===== src/rtl/univ_shift_reg.sv =====
// univ_shift_reg: universal shift register with autonomous N-shift burst engine.
// Define USR_PARITY_EN to add the par output (XOR-reduction of q).
module univ_shift_reg #(
  parameter int WIDTH = 8,
  parameter int CNT_W = 4
) (
  input  logic             clk,
  input  logic             rst,
  input  logic             en,
  input  logic [2:0]       mode,
  input  logic [WIDTH-1:0] d,
  input  logic             sin_l,
  input  logic             sin_r,
  input  logic             start,
  input  logic [CNT_W-1:0] nshift,
  output logic [WIDTH-1:0] q,
  output logic             sout_l,
  output logic             sout_r,
  output logic             busy,
  output logic             done
`ifdef USR_PARITY_EN
  ,
  output logic             par
`endif
);
  typedef enum logic [1:0] {IDLE, BUSY, DONE} state_t;
  state_t state, state_n;
  logic [WIDTH-1:0] q_n;
  logic [2:0] bmode, bmode_n;
  logic [CNT_W-1:0] count, count_n;
  function automatic logic [WIDTH-1:0] apply(input logic [2:0] m, input logic [WIDTH-1:0] v,
                                             input logic sl, input logic sr);
    case (m)
      3'b001:  return {v[WIDTH-2:0], sr};
      3'b010:  return {sl, v[WIDTH-1:1]};
      3'b011:  return {v[WIDTH-2:0], v[WIDTH-1]};
      3'b100:  return {v[0], v[WIDTH-1:1]};
      3'b101:  return d;
      3'b110:  return '0;
      3'b111:  return {v[WIDTH-1], v[WIDTH-1:1]};
      default: return v;
    endcase
  endfunction
  function automatic logic is_shift(input logic [2:0] m);
    return !(m == 3'b000 || m == 3'b101 || m == 3'b110);
  endfunction
  always_comb begin
    state_n = state;
    q_n = q;
    bmode_n = bmode;
    count_n = count;
    case (state)
      IDLE:
        if (start && is_shift(mode)) begin
          bmode_n = mode;
          count_n = nshift;
          state_n = (nshift != '0) ? BUSY : DONE;
        end else if (en) q_n = apply(mode, q, sin_l, sin_r);
      BUSY:
        if (en) begin
          q_n = apply(bmode, q, sin_l, sin_r);
          count_n = count - 1'b1;
          state_n = (count == 1) ? DONE : BUSY;
        end
      default: state_n = IDLE;
    endcase
  end
  always_ff @(posedge clk) begin
    if (rst) begin
      state <= IDLE;
      q <= '0;
      bmode <= '0;
      count <= '0;
    end else begin
      state <= state_n;
      q <= q_n;
      bmode <= bmode_n;
      count <= count_n;
    end
  end
  assign sout_l = q[WIDTH-1];
  assign sout_r = q[0];
  assign busy = (state == BUSY);
  assign done = (state == DONE);
`ifdef USR_PARITY_EN
  assign par = ^q;
`endif
endmodule

===== config.mk =====
export PLATFORM = ihp-sg13g2
export DESIGN_NAME = univ_shift_reg
export DESIGN_NICKNAME = d
export VERILOG_FILES = /design/src/rtl/univ_shift_reg.sv
export SDC_FILE = /design/constraint.sdc
export NUM_CORES = 1
export LEC_CHECK = 0
export ABC_AREA = 1
export BUFFER_PORTS_ARGS = -buffer_cell sg13g2_buf_2
export CAP_MARGIN = 30
export CELL_PAD_IN_SITES_DETAIL_PLACEMENT = 0
export CELL_PAD_IN_SITES_GLOBAL_PLACEMENT = 1
export CORE_MARGIN = 25
export CORE_UTILIZATION = 45
export CTS_CLUSTER_SIZE = 4
export DETAILED_ROUTE_END_ITERATION = 10
export PLACE_DENSITY_LB_ADDON = 0.1
export SKIP_LAST_GASP = 1
export SLEW_MARGIN = 40
export SYNTH_ARGS = -nofsm -noshare
export SYNTH_HDL_FRONTEND = slang
export SYNTH_SLANG_ARGS = --single-unit

===== constraint.sdc =====
create_clock -name clk -period 2 [get_ports clk]
set_clock_uncertainty 0.05 [all_clocks]
set_input_delay 0.1 -clock clk [delete_from_list [all_inputs] [get_ports clk]]
set_output_delay 0.1 -clock clk [all_outputs]
set_load 0.1 [all_outputs]

===== ihp-sg13g2_excerpts/config.mk =====
# Some lines of ihp-sg13g2/config.mk
# The design's config.mk overrides what is set with ?=.
export DONT_USE_CELLS += \
sg13g2_lgcp_1 \
sg13g2_sighold \
sg13g2_slgcp_1 \
sg13g2_dfrbp_2
export CORE_MARGIN ?= 17.5
export PLACE_DENSITY ?= 0.65
export MIN_ROUTING_LAYER    ?= Metal2
export MAX_ROUTING_LAYER    ?= Metal5

===== ihp-sg13g2_excerpts/tech.lef =====
# Some lines of ihp-sg13g2/lef/sg13g2_tech.lef
LAYER Metal1
  TYPE ROUTING ;
  DIRECTION HORIZONTAL ;
  PITCH 0.42 ;
  WIDTH 0.16 ;
END Metal1
LAYER Metal2
  TYPE ROUTING ;
  DIRECTION VERTICAL ;
  PITCH 0.48 ;
  WIDTH 0.20 ;
END Metal2
LAYER Metal3
  TYPE ROUTING ;
  DIRECTION HORIZONTAL ;
  PITCH 0.42 ;
  WIDTH 0.20 ;
END Metal3
LAYER Metal4
  TYPE ROUTING ;
  DIRECTION VERTICAL ;
  PITCH 0.48 ;
  WIDTH 0.20 ;
END Metal4
LAYER Metal5
  TYPE ROUTING ;
  DIRECTION HORIZONTAL ;
  PITCH 0.42 ;
  WIDTH 0.20 ;
END Metal5
# Some lines of ihp-sg13g2/lef/sg13g2_stdcell.lef
SITE CoreSite
  CLASS CORE ;
  SIZE 0.48 BY 3.78 ;
END CoreSite

===== ihp-sg13g2_excerpts/setRC.tcl =====
# Some lines of ihp-sg13g2/setRC.tcl
# kohm/um and pF/um, for estimates until the routed wires are extracted.
set_layer_rc -layer Metal2 -resistance 2.53519E-03 -capacitance 1.69121E-04
set_layer_rc -layer Metal3 -resistance 1.54329E-03 -capacitance 1.82832E-04
set_layer_rc -layer Metal4 -resistance 6.31424E-04 -capacitance 1.66454E-04
set_layer_rc -layer Metal5 -resistance 6.84051E-04 -capacitance 8.57431E-05
set_wire_rc -signal -resistance 2.07259E-03 -capacitance 1.73072E-04
set_wire_rc -clock -resistance 2.48603E-03 -capacitance 1.44812E-04

===== ihp-sg13g2_excerpts/cells.lib =====
/* An excerpt, not the whole library; the values are those that the flow read. It holds, for a
   selection of cell families, the type with the most total area after synthesis of run 1. Some
   cells of the worst setup path after layout of run 1 are included. Delay tables are given for some
   arcs of that path, cut to the rows and columns near its slews and loads. Further tables are
   examples, with their first few index points only. Everything else is left out. */
/* ihp-sg13g2/lib/sg13g2_stdcell_typ_1p20V_25C.lib */
library (sg13g2_stdcell_typ_1p20V_25C) {
  delay_model : table_lookup;
  capacitive_load_unit (1,pf);
  leakage_power_unit : "1pW";
  time_unit : "1ns";
  voltage_unit : "1V";
  input_threshold_pct_fall : 50;
  input_threshold_pct_rise : 50;
  nom_temperature : 25;
  nom_voltage : 1.2;
  output_threshold_pct_fall : 50;
  output_threshold_pct_rise : 50;
  slew_lower_threshold_pct_fall : 20;
  slew_lower_threshold_pct_rise : 20;
  slew_upper_threshold_pct_fall : 80;
  slew_upper_threshold_pct_rise : 80;
  operating_conditions (sg13g2_stdcell_typ_1p20V_25C) {
    process : 1;
    temperature : 25;
    voltage : 1.2;
  }
  lu_table_template (TIMING_DELAY_7x7ds1) {
    variable_1 : input_net_transition;
    variable_2 : total_output_net_capacitance;
  }
  power_lut_template (passive_POWER_7x1ds1) {
    variable_1 : input_transition_time;
  }
  cell (sg13g2_buf_1) {
    area : 7.2576;
    pin (X) {
      direction : "output";
      function : "A";
      timing () {
        related_pin : "A";
        timing_sense : positive_unate;
        timing_type : combinational;
        cell_rise (TIMING_DELAY_7x7ds1) {
          index_1 ("0.0966, 0.174");
          index_2 ("0.0234, 0.039");
          values ( \
            "0.149228, 0.192875", \
            "0.170779, 0.214343" \
          );
        }
      }
    }
    pin (A) {
      direction : "input";
      capacitance : 0.00226339;
      rise_capacitance : 0.00229273;
      fall_capacitance : 0.00223405;
    }
  }
  cell (sg13g2_buf_2) {
    area : 9.072;
    pin (X) {
      direction : "output";
      function : "A";
      timing () {
        related_pin : "A";
        timing_sense : positive_unate;
        timing_type : combinational;
        cell_rise (TIMING_DELAY_7x7ds1) {
          index_1 ("0.0966, 0.174");
          index_2 ("0.078, 0.1296");
          values ( \
            "0.20844, 0.280341", \
            "0.234213, 0.306203" \
          );
        }
      }
    }
    pin (A) {
      direction : "input";
      capacitance : 0.00261926;
      rise_capacitance : 0.002663;
      fall_capacitance : 0.00257552;
    }
  }
  cell (sg13g2_dfrbpq_1) {
    area : 48.9888;
    cell_leakage_power : 510.516;
    pin (Q) {
      direction : "output";
      function : "IQ";
      timing () {
        related_pin : "CLK";
        timing_sense : non_unate;
        timing_type : rising_edge;
        cell_rise (TIMING_DELAY_7x7ds1) {
          index_1 ("0.0186, 0.0966");
          index_2 ("0.001, 0.0234, 0.039");
          values ( \
            "0.156312, 0.221556, 0.264872", \
            "0.193883, 0.259702, 0.303134" \
          );
        }
      }
    }
    pin (CLK) {
      direction : "input";
      capacitance : 0.00276968;
      rise_capacitance : 0.00296935;
      fall_capacitance : 0.00253673;
      internal_power () {
        rise_power (passive_POWER_7x1ds1) {
          index_1 ("0.0186, 0.0966, 0.174");
          values ( \
            "0.0110468, 0.0106605, 0.0106869" \
          );
        }
      }
    }
    pin (D) {
      direction : "input";
      capacitance : 0.00141962;
      rise_capacitance : 0.00140953;
      fall_capacitance : 0.00142972;
    }
    pin (RESET_B) {
      direction : "input";
      capacitance : 0.00508666;
      rise_capacitance : 0.00509659;
      fall_capacitance : 0.00507838;
    }
    ff (IQ,IQN) {
      clear : "RESET_B'";
      clocked_on : "CLK";
      next_state : "D";
    }
  }
  cell (sg13g2_inv_1) {
    area : 5.4432;
    cell_leakage_power : 63.0032;
    pin (Y) {
      direction : "output";
      function : "!(A)";
      timing () {
        related_pin : "A";
        timing_sense : negative_unate;
        timing_type : combinational;
        cell_fall (TIMING_DELAY_7x7ds1) {
          index_1 ("0.0186, 0.0966, 0.174");
          index_2 ("0.001, 0.0234");
          values ( \
            "0.0198838, 0.0721482", \
            "0.0396842, 0.11785", \
            "0.0504068, 0.151895" \
          );
        }
      }
    }
    pin (A) {
      direction : "input";
      capacitance : 0.00286745;
      rise_capacitance : 0.0029192;
      fall_capacitance : 0.00281571;
    }
  }
  cell (sg13g2_nand2_1) {
    area : 7.2576;
    cell_leakage_power : 81.2456;
    pin (Y) {
      direction : "output";
      function : "!(A*B)";
    }
    pin (A) {
      direction : "input";
      capacitance : 0.00288593;
      rise_capacitance : 0.00292764;
      fall_capacitance : 0.00284422;
    }
    pin (B) {
      direction : "input";
      capacitance : 0.00297812;
      rise_capacitance : 0.00309603;
      fall_capacitance : 0.0028602;
    }
  }
  cell (sg13g2_nor2_1) {
    area : 7.2576;
    cell_leakage_power : 82.9235;
    pin (Y) {
      direction : "output";
      function : "!(A+B)";
    }
    pin (A) {
      direction : "input";
      capacitance : 0.00304068;
      rise_capacitance : 0.00301218;
      fall_capacitance : 0.00306918;
    }
    pin (B) {
      direction : "input";
      capacitance : 0.00291906;
      rise_capacitance : 0.00299277;
      fall_capacitance : 0.00284534;
    }
  }
  cell (sg13g2_nor2_2) {
    area : 10.8864;
    pin (Y) {
      direction : "output";
      function : "!(A+B)";
      timing () {
        related_pin : "B";
        timing_sense : negative_unate;
        timing_type : combinational;
        cell_rise (TIMING_DELAY_7x7ds1) {
          index_1 ("0.0186, 0.0966");
          index_2 ("0.001, 0.0234, 0.039, 0.0648");
          values ( \
            "0.0310609, 0.0993172, 0.144975, 0.219761", \
            "0.0515849, 0.133242, 0.179925, 0.255235" \
          );
        }
      }
    }
    pin (A) {
      direction : "input";
      capacitance : 0.00580332;
      rise_capacitance : 0.0057576;
      fall_capacitance : 0.00584904;
    }
    pin (B) {
      direction : "input";
      capacitance : 0.00560432;
      rise_capacitance : 0.00575112;
      fall_capacitance : 0.00545751;
    }
  }
}

# Word-level counts from Yosys, hierarchy flattened

Index checks and enable logic that the tools add are counted.

Add/sub/neg operators: 1
Eq/ne operators: 27
Multiplexer cells: 14
Reduce and logical (&&, ||, !) cells: 13

Operator list:

| cell                                                                   | number |
|---|---|
| 8-bit case mux with 7 select lines                                     | 2 |
| 3-bit equality test (second input constant)                            | 8 |
| 8-bit 2-to-1 mux                                                       | 3 |
| 8-bit case mux with 2 select lines                                     | 1 |
| 3-bit by 2-bit equality test with 1-bit output (second input constant) | 4 |
| 2-bit != test (second input constant)                                  | 6 |
| 2-bit 2-to-1 mux                                                       | 4 |
| 4-bit 2-to-1 mux                                                       | 2 |
| 8-bit by 1-bit != test with 1-bit output (second input constant)       | 1 |
| 8-bit by 3-bit != test with 1-bit output (second input constant)       | 1 |
| 4-bit case mux with 2 select lines                                     | 1 |
| 8-bit AND reduction                                                    | 1 |
| 7-bit by 1-bit != test with 1-bit output (second input constant)       | 1 |
| 7-bit by 3-bit != test with 1-bit output (second input constant)       | 1 |
| 3-bit by 1-bit equality test with 1-bit output (second input constant) | 2 |
| 6-bit AND reduction                                                    | 1 |
| 4-bit by 1-bit equality test with 1-bit output (second input constant) | 1 |
| 2-bit case mux with 2 select lines                                     | 1 |
| 2-bit AND reduction                                                    | 2 |
| 4-bit nonzero test                                                     | 1 |
| 4-bit by 1-bit subtractor with 4-bit output (second input constant)    | 1 |
| 3-bit logical NOT                                                      | 1 |
| 3-bit AND reduction                                                    | 1 |
| 2-bit by 1-bit equality test with 1-bit output (second input constant) | 1 |
| 6 further kinds                                                        | 7 |

Bits in registers: 17
Word-level logic and storage cells: 60

# Depth between registers and ports, before layout

Gate-level depths: netlist of run 1.

Depth in word-level cells: 7
Depth in mapped cells: 11

# Least setup slack after synthesis of run 1

Ideal clock, no wire load.

Kind: flip-flop to flip-flop
From: register state[0]
To: register count[1]
Data arrival time: 1.171 ns
Required time: 1.830 ns
Path slack: 0.659 ns
Cell stages (with the launch flop): 8
Path buffers: 1
Clock period less this slack: 1.341 ns
Path through: dfrbpq_1 > inv_1 > nor2_2 > buf_1 > nand3b_1 > o21ai_1 > nor2b_1 > nor3_1

Word-level cells in the longest chain between the ends: 3
Elaborated cells between the ends (all ways): 7
Classes of those cells: eq/ne (3); mux (1); reduce/logical (3)

RTL lines:

| element                                                                     | line | source |
|---|---|---|
| start: declaration                                                          | 27   | `state_t state, state_n;` |
| start signal: assignment                                                    | 75   | `state <= state_n;` |
| 2-bit by 1-bit equality test with 1-bit output *                            | --   |  |
| via busy                                                                    | 19   | `output logic busy,` |
| 2-bit != test (no source line) / 2-bit nonzero test (equally long branches) | --   |  |
| 3-bit AND reduction (no source line)                                        | --   |  |
| end signal: assignment                                                      | 78   | `count <= count_n;` |
| end: declaration                                                            | 30   | `logic [CNT_W-1:0] count, count_n;` |

Mark *: on every way through the listed nets, which the timed path passes. The rest lies on a longest branch.
A chain may end at the register's enable or synchronous reset.

# Worst setup path in the final report of run 1

From: register state[0]
To: output busy

Word-level cells in the longest chain between the ends: 1

RTL lines:

| element                                        | line | source |
|---|---|---|
| 2-bit by 1-bit equality test with 1-bit output | 83   | `assign busy = (state == BUSY);` |
| end: declaration                               | 19   |  |

No other way between the ends.

# Use of the excerpt's cells after synthesis of run 1

Cells by type:

| library cell     | number | area (µm²) |
|---|---|---|
| dfrbpq_1         | 17     | 832.8 |
| nand2_1          | 68     | 493.5 |
| nor2_1           | 45     | 326.6 |
| inv_1            | 24     | 130.6 |
| nor2_2           | 5      | 54.4 |
| buf_1            | 4      | 29.0 |
| buf_2            | 2      | 18.1 |
| other types (18) | 95     | 959.8 |
| all cells        | 260    | 2,844.9 |

# Cell delays on the worst setup path of the routed design of run 1

Extracted parasitics: loads include the wires, and delays are computed at the effective capacitance, not at the whole load.

Kind: flip-flop to output port
Clock arrival at the launching flip-flop: 0.1854 ns

Arc by arc:

| library cell | arc      | edges        | wire delay to the input (ns) | slew at the input (ns) | output load (pF) | arc delay (ns) |
|---|---|---|---|---|---|---|
| dfrbpq_1     | CLK -> Q | rise -> rise | 0.0000                       | 0.0428                 | 0.0066           | 0.1842 |
| inv_1        | A -> Y   | rise -> fall | 0.0000                       | 0.0371                 | 0.0129           | 0.0555 |
| nor2_2       | B -> Y   | fall -> rise | 0.0001                       | 0.0479                 | 0.0315           | 0.1356 |
| buf_1        | A -> X   | rise -> rise | 0.0004                       | 0.1447                 | 0.0294           | 0.1790 |
| buf_1        | A -> X   | rise -> rise | 0.0004                       | 0.1260                 | 0.0347           | 0.1887 |
| buf_2        | A -> X   | rise -> rise | 0.0005                       | 0.1473                 | 0.1060           | 0.2625 |

Data arrival time: 1.1948 ns
Required time: 1.8500 ns
Path slack: 0.6552 ns

==> flow_summary.json, run 1 <==
{
  "dp_slack_ns": 0.7005,
  "arrival_ns": 1.19,
  "final.setup.tns_ns": 0,
  "grt_max_degree": 9,
  "critPathMaxFanout": 8,
  "path_class": "reg -> out",
  "grt_pass1_vias": 1758,
  "gp_congestion": 0.4792,
  "path_common_cell": "buf_1",
  "synth_comb_area_leader": "simple AND/OR/NAND/NOR gates",
  "nets": 335,
  "rsz0062_at_grt": "false",
  "core_area_sq_um": 5951,
  "die_area_sq_um": 16770,
  "cp_top_family": "buffers and inverters",
  "grt_use_total": 0.05544,
  "drt_iter0_markers": 47,
  "peakVddDrop_mv": 2.390,
  "cts_tree": "built",
  "dp.cells": 307,
  "syn_avg_cell_area_sq_um": 10.94,
  "netlist_area_sq_um": 2845,
  "worst_pin_slew_ns": 0.4812,
  "power_density_nw_per_um2": 326.6,
  "detail-route-antenna-nets": 0,
  "min-delay-path-class": "in -> reg",
  "slew_headroom": 0.8081,
  "rows": 20,
  "synth_compound_area_frac": 0.09374,
  "grt.overflow.total": 0,
  "syn_to_final_growth_pct": 16.20,
  "dr_wl_metal4_microns": 44,
  "wl_metal3_mm": 2.991,
  "grt_pass1_wl_mm": 10.32,
  "wl_metal2_mm": 3.346,
  "nFillCells": 384,
  "cts-htree-levels": 2,
  "wl_per_cell_microns": 20.28,
  "die_h_microns": 129.5,
  "num_tap_cells": 0,
  "timing.fmax_mhz": 743.6,
  "path_clk_slew_ns": 0.04,
  "final_hold_viol_count": 0,
  "worstPathRequired_ns": 1.85,
  "multi_input_area_sq_um": 1771,
  "slew_violations": 0,
  "fin_cells": 315,
  "path_cells": "inv_1 -> nor2_2 -> buf_1 -> buf_1 -> buf_2",
  "p_leak_nw": 171.7,
  "synth_cell_type_count": 25,
  "die_w_microns": 129.5,
  "hold_buffers": 0,
  "maxCapViolCount": 0,
  "drc": 0,
  "seqCellArea_sq_um": 832.8,
  "ys_ff_latch": 17,
  "synth_xor_area_frac": 0.01020,
  "cts.repair.resized": 0,
  "worst_slack_ns": 0.6552,
  "synth.area.mux_share": 0,
  "viasPerCell": 5.308,
  "cp-end-kind": "output pin",
  "diodes": 0,
  "drive_gt1_frac": 0.2000,
  "first_pass_iters": 4,
  "cts_root_buffer": "buf_4",
  "wl_mm": 6.389,
  "post_synth_and_or_nand_nor_area_fraction": 0.5185,
  "syn_inst": 260,
  "drv_fanout": 0,
  "status": "complete, no violations",
  "max_stage_delay_ns": 0.26,
  "cp-start-kind": "flip-flop",
  "post-route-min-period_ns": 1.345,
  "io_pins": 33,
  "final_cell_mix": "nand2_1 (68), nor2_1 (45), buf_2 (32)",
  "numPortBuffers": 32,
  "cts.sinks": 17,
  "critPathSlowestCell": "buf_2",
  "ys_dominant_reg_cell": "dfrbpq_1",
  "cts_setup_buffers": 0,
  "cts_made_buffers": 5,
  "setup_viol": 0,
  "hold_ws_ns": 0.02197,
  "layout_commonest_cell": "nand2_1",
  "fin_crit_sh": 0.6724,
  "dpl.hpwl_mm": 5.084,
  "path_buf_inv": 4,
  "antenna_found_initial": 0,
  "insertion_delay_ns": 0.19,
  "start_util": 0.4780,
  "cts_max_path_buffers": 2,
  "vias": 1672,
  "yosysWarnings": 1,
  "synth.yosys.seq_area_share": 0.2927
}
metal layers:
metal	share of wire	GRT usage
Metal3	0.47	0.09832
Metal4	0.0069	0
Metal2	0.52	0.1263
Metal5	0.00094	0
worst paths after layout:
path	start	end	cells after the start	slack, ns
worst max-delay path	state[0]	busy	5	0.66
worst min-delay path	rst	state[0]	2	0.02
worst min register to register	q[0]	q[0]	2	0.29
worst max register to register	bmode[1]	q[7]	7	0.71
stage by stage:
stage	total power [mW]	utilization	cell area [sq um]
final	1.080	0.5555	3306
after global routing	1.144	0.5555	3306
after CTS	1.082	0.5555	3306
after detailed placement	0.8933	0.5405	3217
after global placement	0.8918	0.5405	3217
after floorplan	0.8078	-	2961
final cells by class:
| type | count | share of cell area |
|---|---|---|
| clock buffers | 5 | 0.02195 |
| clock inverters | 3 | 0.004940 |
| inverters | 26 | 0.04501 |
| multi-input cells | 208 | 0.5357 |
| flip-flops and latches | 17 | 0.2519 |
| tie cells | 17 | 0.03732 |
| repair buffers | 39 | 0.1032 |
flip-flops by register name, summed over array words and instances (netlist names):
register and flops:
state 2, bmode 3, q 8, count 4
synthesized netlist by cell type, types with 4 or more instances:
cell,n,area [sq um]
nand2_1,68,493.5
nand2b_1,4,36.29
dfrbpq_1,17,832.8
nand3_1,27,244.9
nor3_1,10,90.72
o21ai_1,6,54.43
buf_1,4,29.03
inv_1,24,130.6
nand2_2,11,119.8
a21oi_1,11,99.79
nor2_1,45,326.6
a21oi_2,7,101.6
nor2_2,5,54.43
nor2b_1,8,72.58
power breakdown:
group / internal [mW] / switching (mW)
Sequential: 0.508 / 0.0292
Combinational: 0.110 / 0.242
Clock: 0.0966 / 0.0935
Total: 0.714 / 0.365
cell families after synthesis:
logic type             count (synthesis)
other                                  1
XOR/XNOR                               2
flip-flops                            17
AND/OR/NAND/NOR                      181
AO/OA/AOI/OAI                         25
buffers and inverters                 34
Note: power is estimated with default switching activity, not from simulation.
==> run 2: changes to the inputs <==
ABC_AREA = 0   (was 1)
CORE_UTILIZATION = 40   (was 45)
clock period = 1.15 ns   (was 2 ns; I/O delays follow)
==> flow_summary.json, run 2 <==
{
  "status": "complete, no violations",
  "wl_per_cell_microns": 23.73,
  "start_util": 0.4268,
  "p_leak_nw": 219.9,
  "rsz0062_at_grt": "true",
  "core_area_sq_um": 7265,
  "switching_share": 0.2912,
  "die_w_microns": 138.0,
  "max_stage_delay_ns": 0.21,
  "cp-start-kind": "flip-flop",
  "grt_use_total": 0.05263,
  "largest_reg_flops": 8,
  "syn_to_final_growth_pct": 31.13,
  "synth.top_cells.by_count": "mux2_1 (23), o21ai_1 (22), a221oi_1 (17), dfrbpq_1 (17), nand2b_1 (17)",
  "top_register": "q",
  "drt_iter0_markers": 98,
  "share_comb_of_total_power": 0.338,
  "arrival_ns": 1.17,
  "antenna_found_initial": 0,
  "dp.cells": 303,
  "power_density_nw_per_um2": 454.7,
  "ys_ff_latch": 17,
  "detail-route-antenna-nets": 0,
  "final_cell_mix": "buf_2 (41), buf_1 (26), mux2_1 (23)",
  "cts-htree-levels": 2,
  "post-route-min-period_ns": 1.149,
  "yosysMostFrequentCell": "mux2_1",
  "ys_dominant_reg_cell": "dfrbpq_1",
  "grt_max_degree": 9,
  "critPathMaxFanout": 8,
  "path_cells": "buf_2 -> nand2b_1 -> buf_2 -> buf_4 -> a21o_1 -> a221oi_1 -> nor4_2 -> a21o_1",
  "synth_area_leaders": "dfrbpq_1 (27%), mux2_1 (13%), a221oi_1 (8.0%), o21ai_1 (6.4%), nand2b_1 (5.0%)",
  "diodes": 0,
  "fin_cells": 312,
  "die_h_microns": 138.0,
  "viasPerCell": 5.853,
  "dpl.hpwl_mm": 6.011,
  "hold_ws_ns": 0.04541,
  "setup_viol": 0,
  "cts_max_path_buffers": 2,
  "cp_top_family": "compound AO/OA/AOI/OAI gates",
  "drc": 0,
  "path_clk_slew_ns": 0.04,
  "cp-end-kind": "flip-flop",
  "timing.fmax_mhz": 870.6,
  "fin_crit_sh": 0.9988,
  "netlist_area_sq_um": 3101,
  "critPathSlowestCell": "dfrbpq_2",
  "cts_made_buffers": 5,
  "grt_pass1_wl_mm": 11.76,
  "yosys.area.top_type": "dfrbpq_1",
  "die_area_sq_um": 19060,
  "nets": 332,
  "yosysWarnings": 1,
  "path_class": "reg -> reg",
  "slew_headroom": 0.9136,
  "synth_top_cell_area_share": 0.2686,
  "min-delay-path-class": "in -> reg",
  "cts_root_buffer": "buf_4",
  "clock_power_share": 0.174,
  "cts_tree": "built",
  "drv_fanout": 0,
  "worst_pin_slew_ns": 0.2168,
  "drive_gt1_frac": 0.2692,
  "wl_mm": 7.404,
  "worstPathRequired_ns": 1.17,
  "path_buf_inv": 3,
  "num_tap_cells": 0,
  "synth.yosys.seq_area_share": 0.2686,
  "grt_pass1_vias": 1946,
  "grt.overflow.total": 0,
  "nFillCells": 438,
  "p_int_mw": 1.310,
  "final.setup.tns_ns": 0,
  "final_hold_viol_count": 0,
  "rows": 22,
  "syn_inst": 227,
  "top_regs": "q: 8 flops, count: 4 flops, bmode: 3 flops",
  "numPortBuffers": 32,
  "peakVddDrop_mv": 8.660,
  "gp_congestion": 0.4795,
  "p_sw_mw": 0.5384,
  "first_pass_iters": 4,
  "insertion_delay_ns": 0.19,
  "syn_avg_cell_area_sq_um": 13.66,
  "sequentialPowerShare": 0.488,
  "maxCapViolCount": 0,
  "vias": 1826,
  "synth_cell_type_count": 31,
  "slew_violations": 0,
  "cts.sinks": 17,
  "p_total_mw": 1.849,
  "layout_commonest_cell": "buf_2",
  "utilization": 0.5597,
  "io_pins": 33
}
## run 2: cell types whose count changed in the layout (fill, tap and decap cells not counted), sizes merged, moves of 11 or more
cell,before,now
a21o,0,11
a221oi,0,17
buf,44,87
inv,29,13
mux2,0,23
nand2,79,8
nand2b,4,17
nand3,27,4
nor2,50,14
o21ai,6,22
## run 2: layout make-up
type | instances | area [sq um] | area share
Clock buffer | 5 | 72.58 | 0.01785
Timing Repair Buffer | 82 | 890.9 | 0.2191
Clock inverter | 3 | 16.33 | 0.004016
Sequential cell | 17 | 851.0 | 0.2093
Inverter | 10 | 54.43 | 0.01339
Tie cell | 17 | 123.4 | 0.03034
Multi-Input combinational cell | 178 | 2058 | 0.5060
## run 2: metal layers
layer / up-vias / wire length [microns] / track usage / share of wire
Metal1: 989 / - / - / -
Metal2: 808 / 3838 / 0.1189 / 0.52
Metal3: 29 / 3473 / 0.09394 / 0.47
Metal4: 0 / 93 / 0 / 0.013
Metal5: - / 0 / 0 / 0
## run 2: power groups by stage
stage	combinational [mW]	sequential (mW)	clock (mW)
6_report	0.625	0.902	0.321
5_1_grt	0.680	0.907	0.356
4_1_cts	0.602	0.900	0.331
3_5_place_dp	0.598	0.909	0
3_3_place_gp	0.599	0.909	0
2_1_floorplan	0.347	0.960	0
## run 2: metrics by stage
step                      cell area, sq um  setup WS, ns
final                                 4066      0.001422
after global placement                3885      0.009480
after global routing                  4066      -0.07044
after CTS                             3986     -0.001573
after floorplan                       3235      0.005438
after detailed placement              3885      -0.01020
## run 2: worst paths after layout
check                           endpoint     start  slack [ns]  depth (start not counted)
worst min-delay path            bmode[0]   mode[0]        0.05                          3
worst min register to register  count[0]  count[0]        0.27                          2
worst max-delay path                q[3]  state[0]       0.001                          8
worst max register to register      q[3]  state[0]       0.001                          8
## run 2: cells by family (layout without fill, tap and decap cells)
kind of cell    count (synthesis)  count (layout)  synth area share
flops                          17              17            0.2686
compound gates                 66              66            0.2381
simple gates                   86              86            0.2540
other cells                     1              17          0.002341
buf+inv                        31             100           0.08836
xor+xnor                        3               3           0.01404
mux                            23              23            0.1346
## run 2: worst reg2reg max path, stage by stage (launching register included)
cell	delay, ns
dfrbpq_2	0.21
buf_2	0.09
nand2b_1	0.08
buf_2	0.10
buf_4	0.10
a21o_1	0.11
a221oi_1	0.13
nor4_2	0.07
a21o_1	0.11
## run 2: timing repair
item	CTS	global route
pin swaps	0	9
endpoints found under the setup margin	9	14
setup buffers	0	1
resized for setup	2	15
hold buffers	0	0
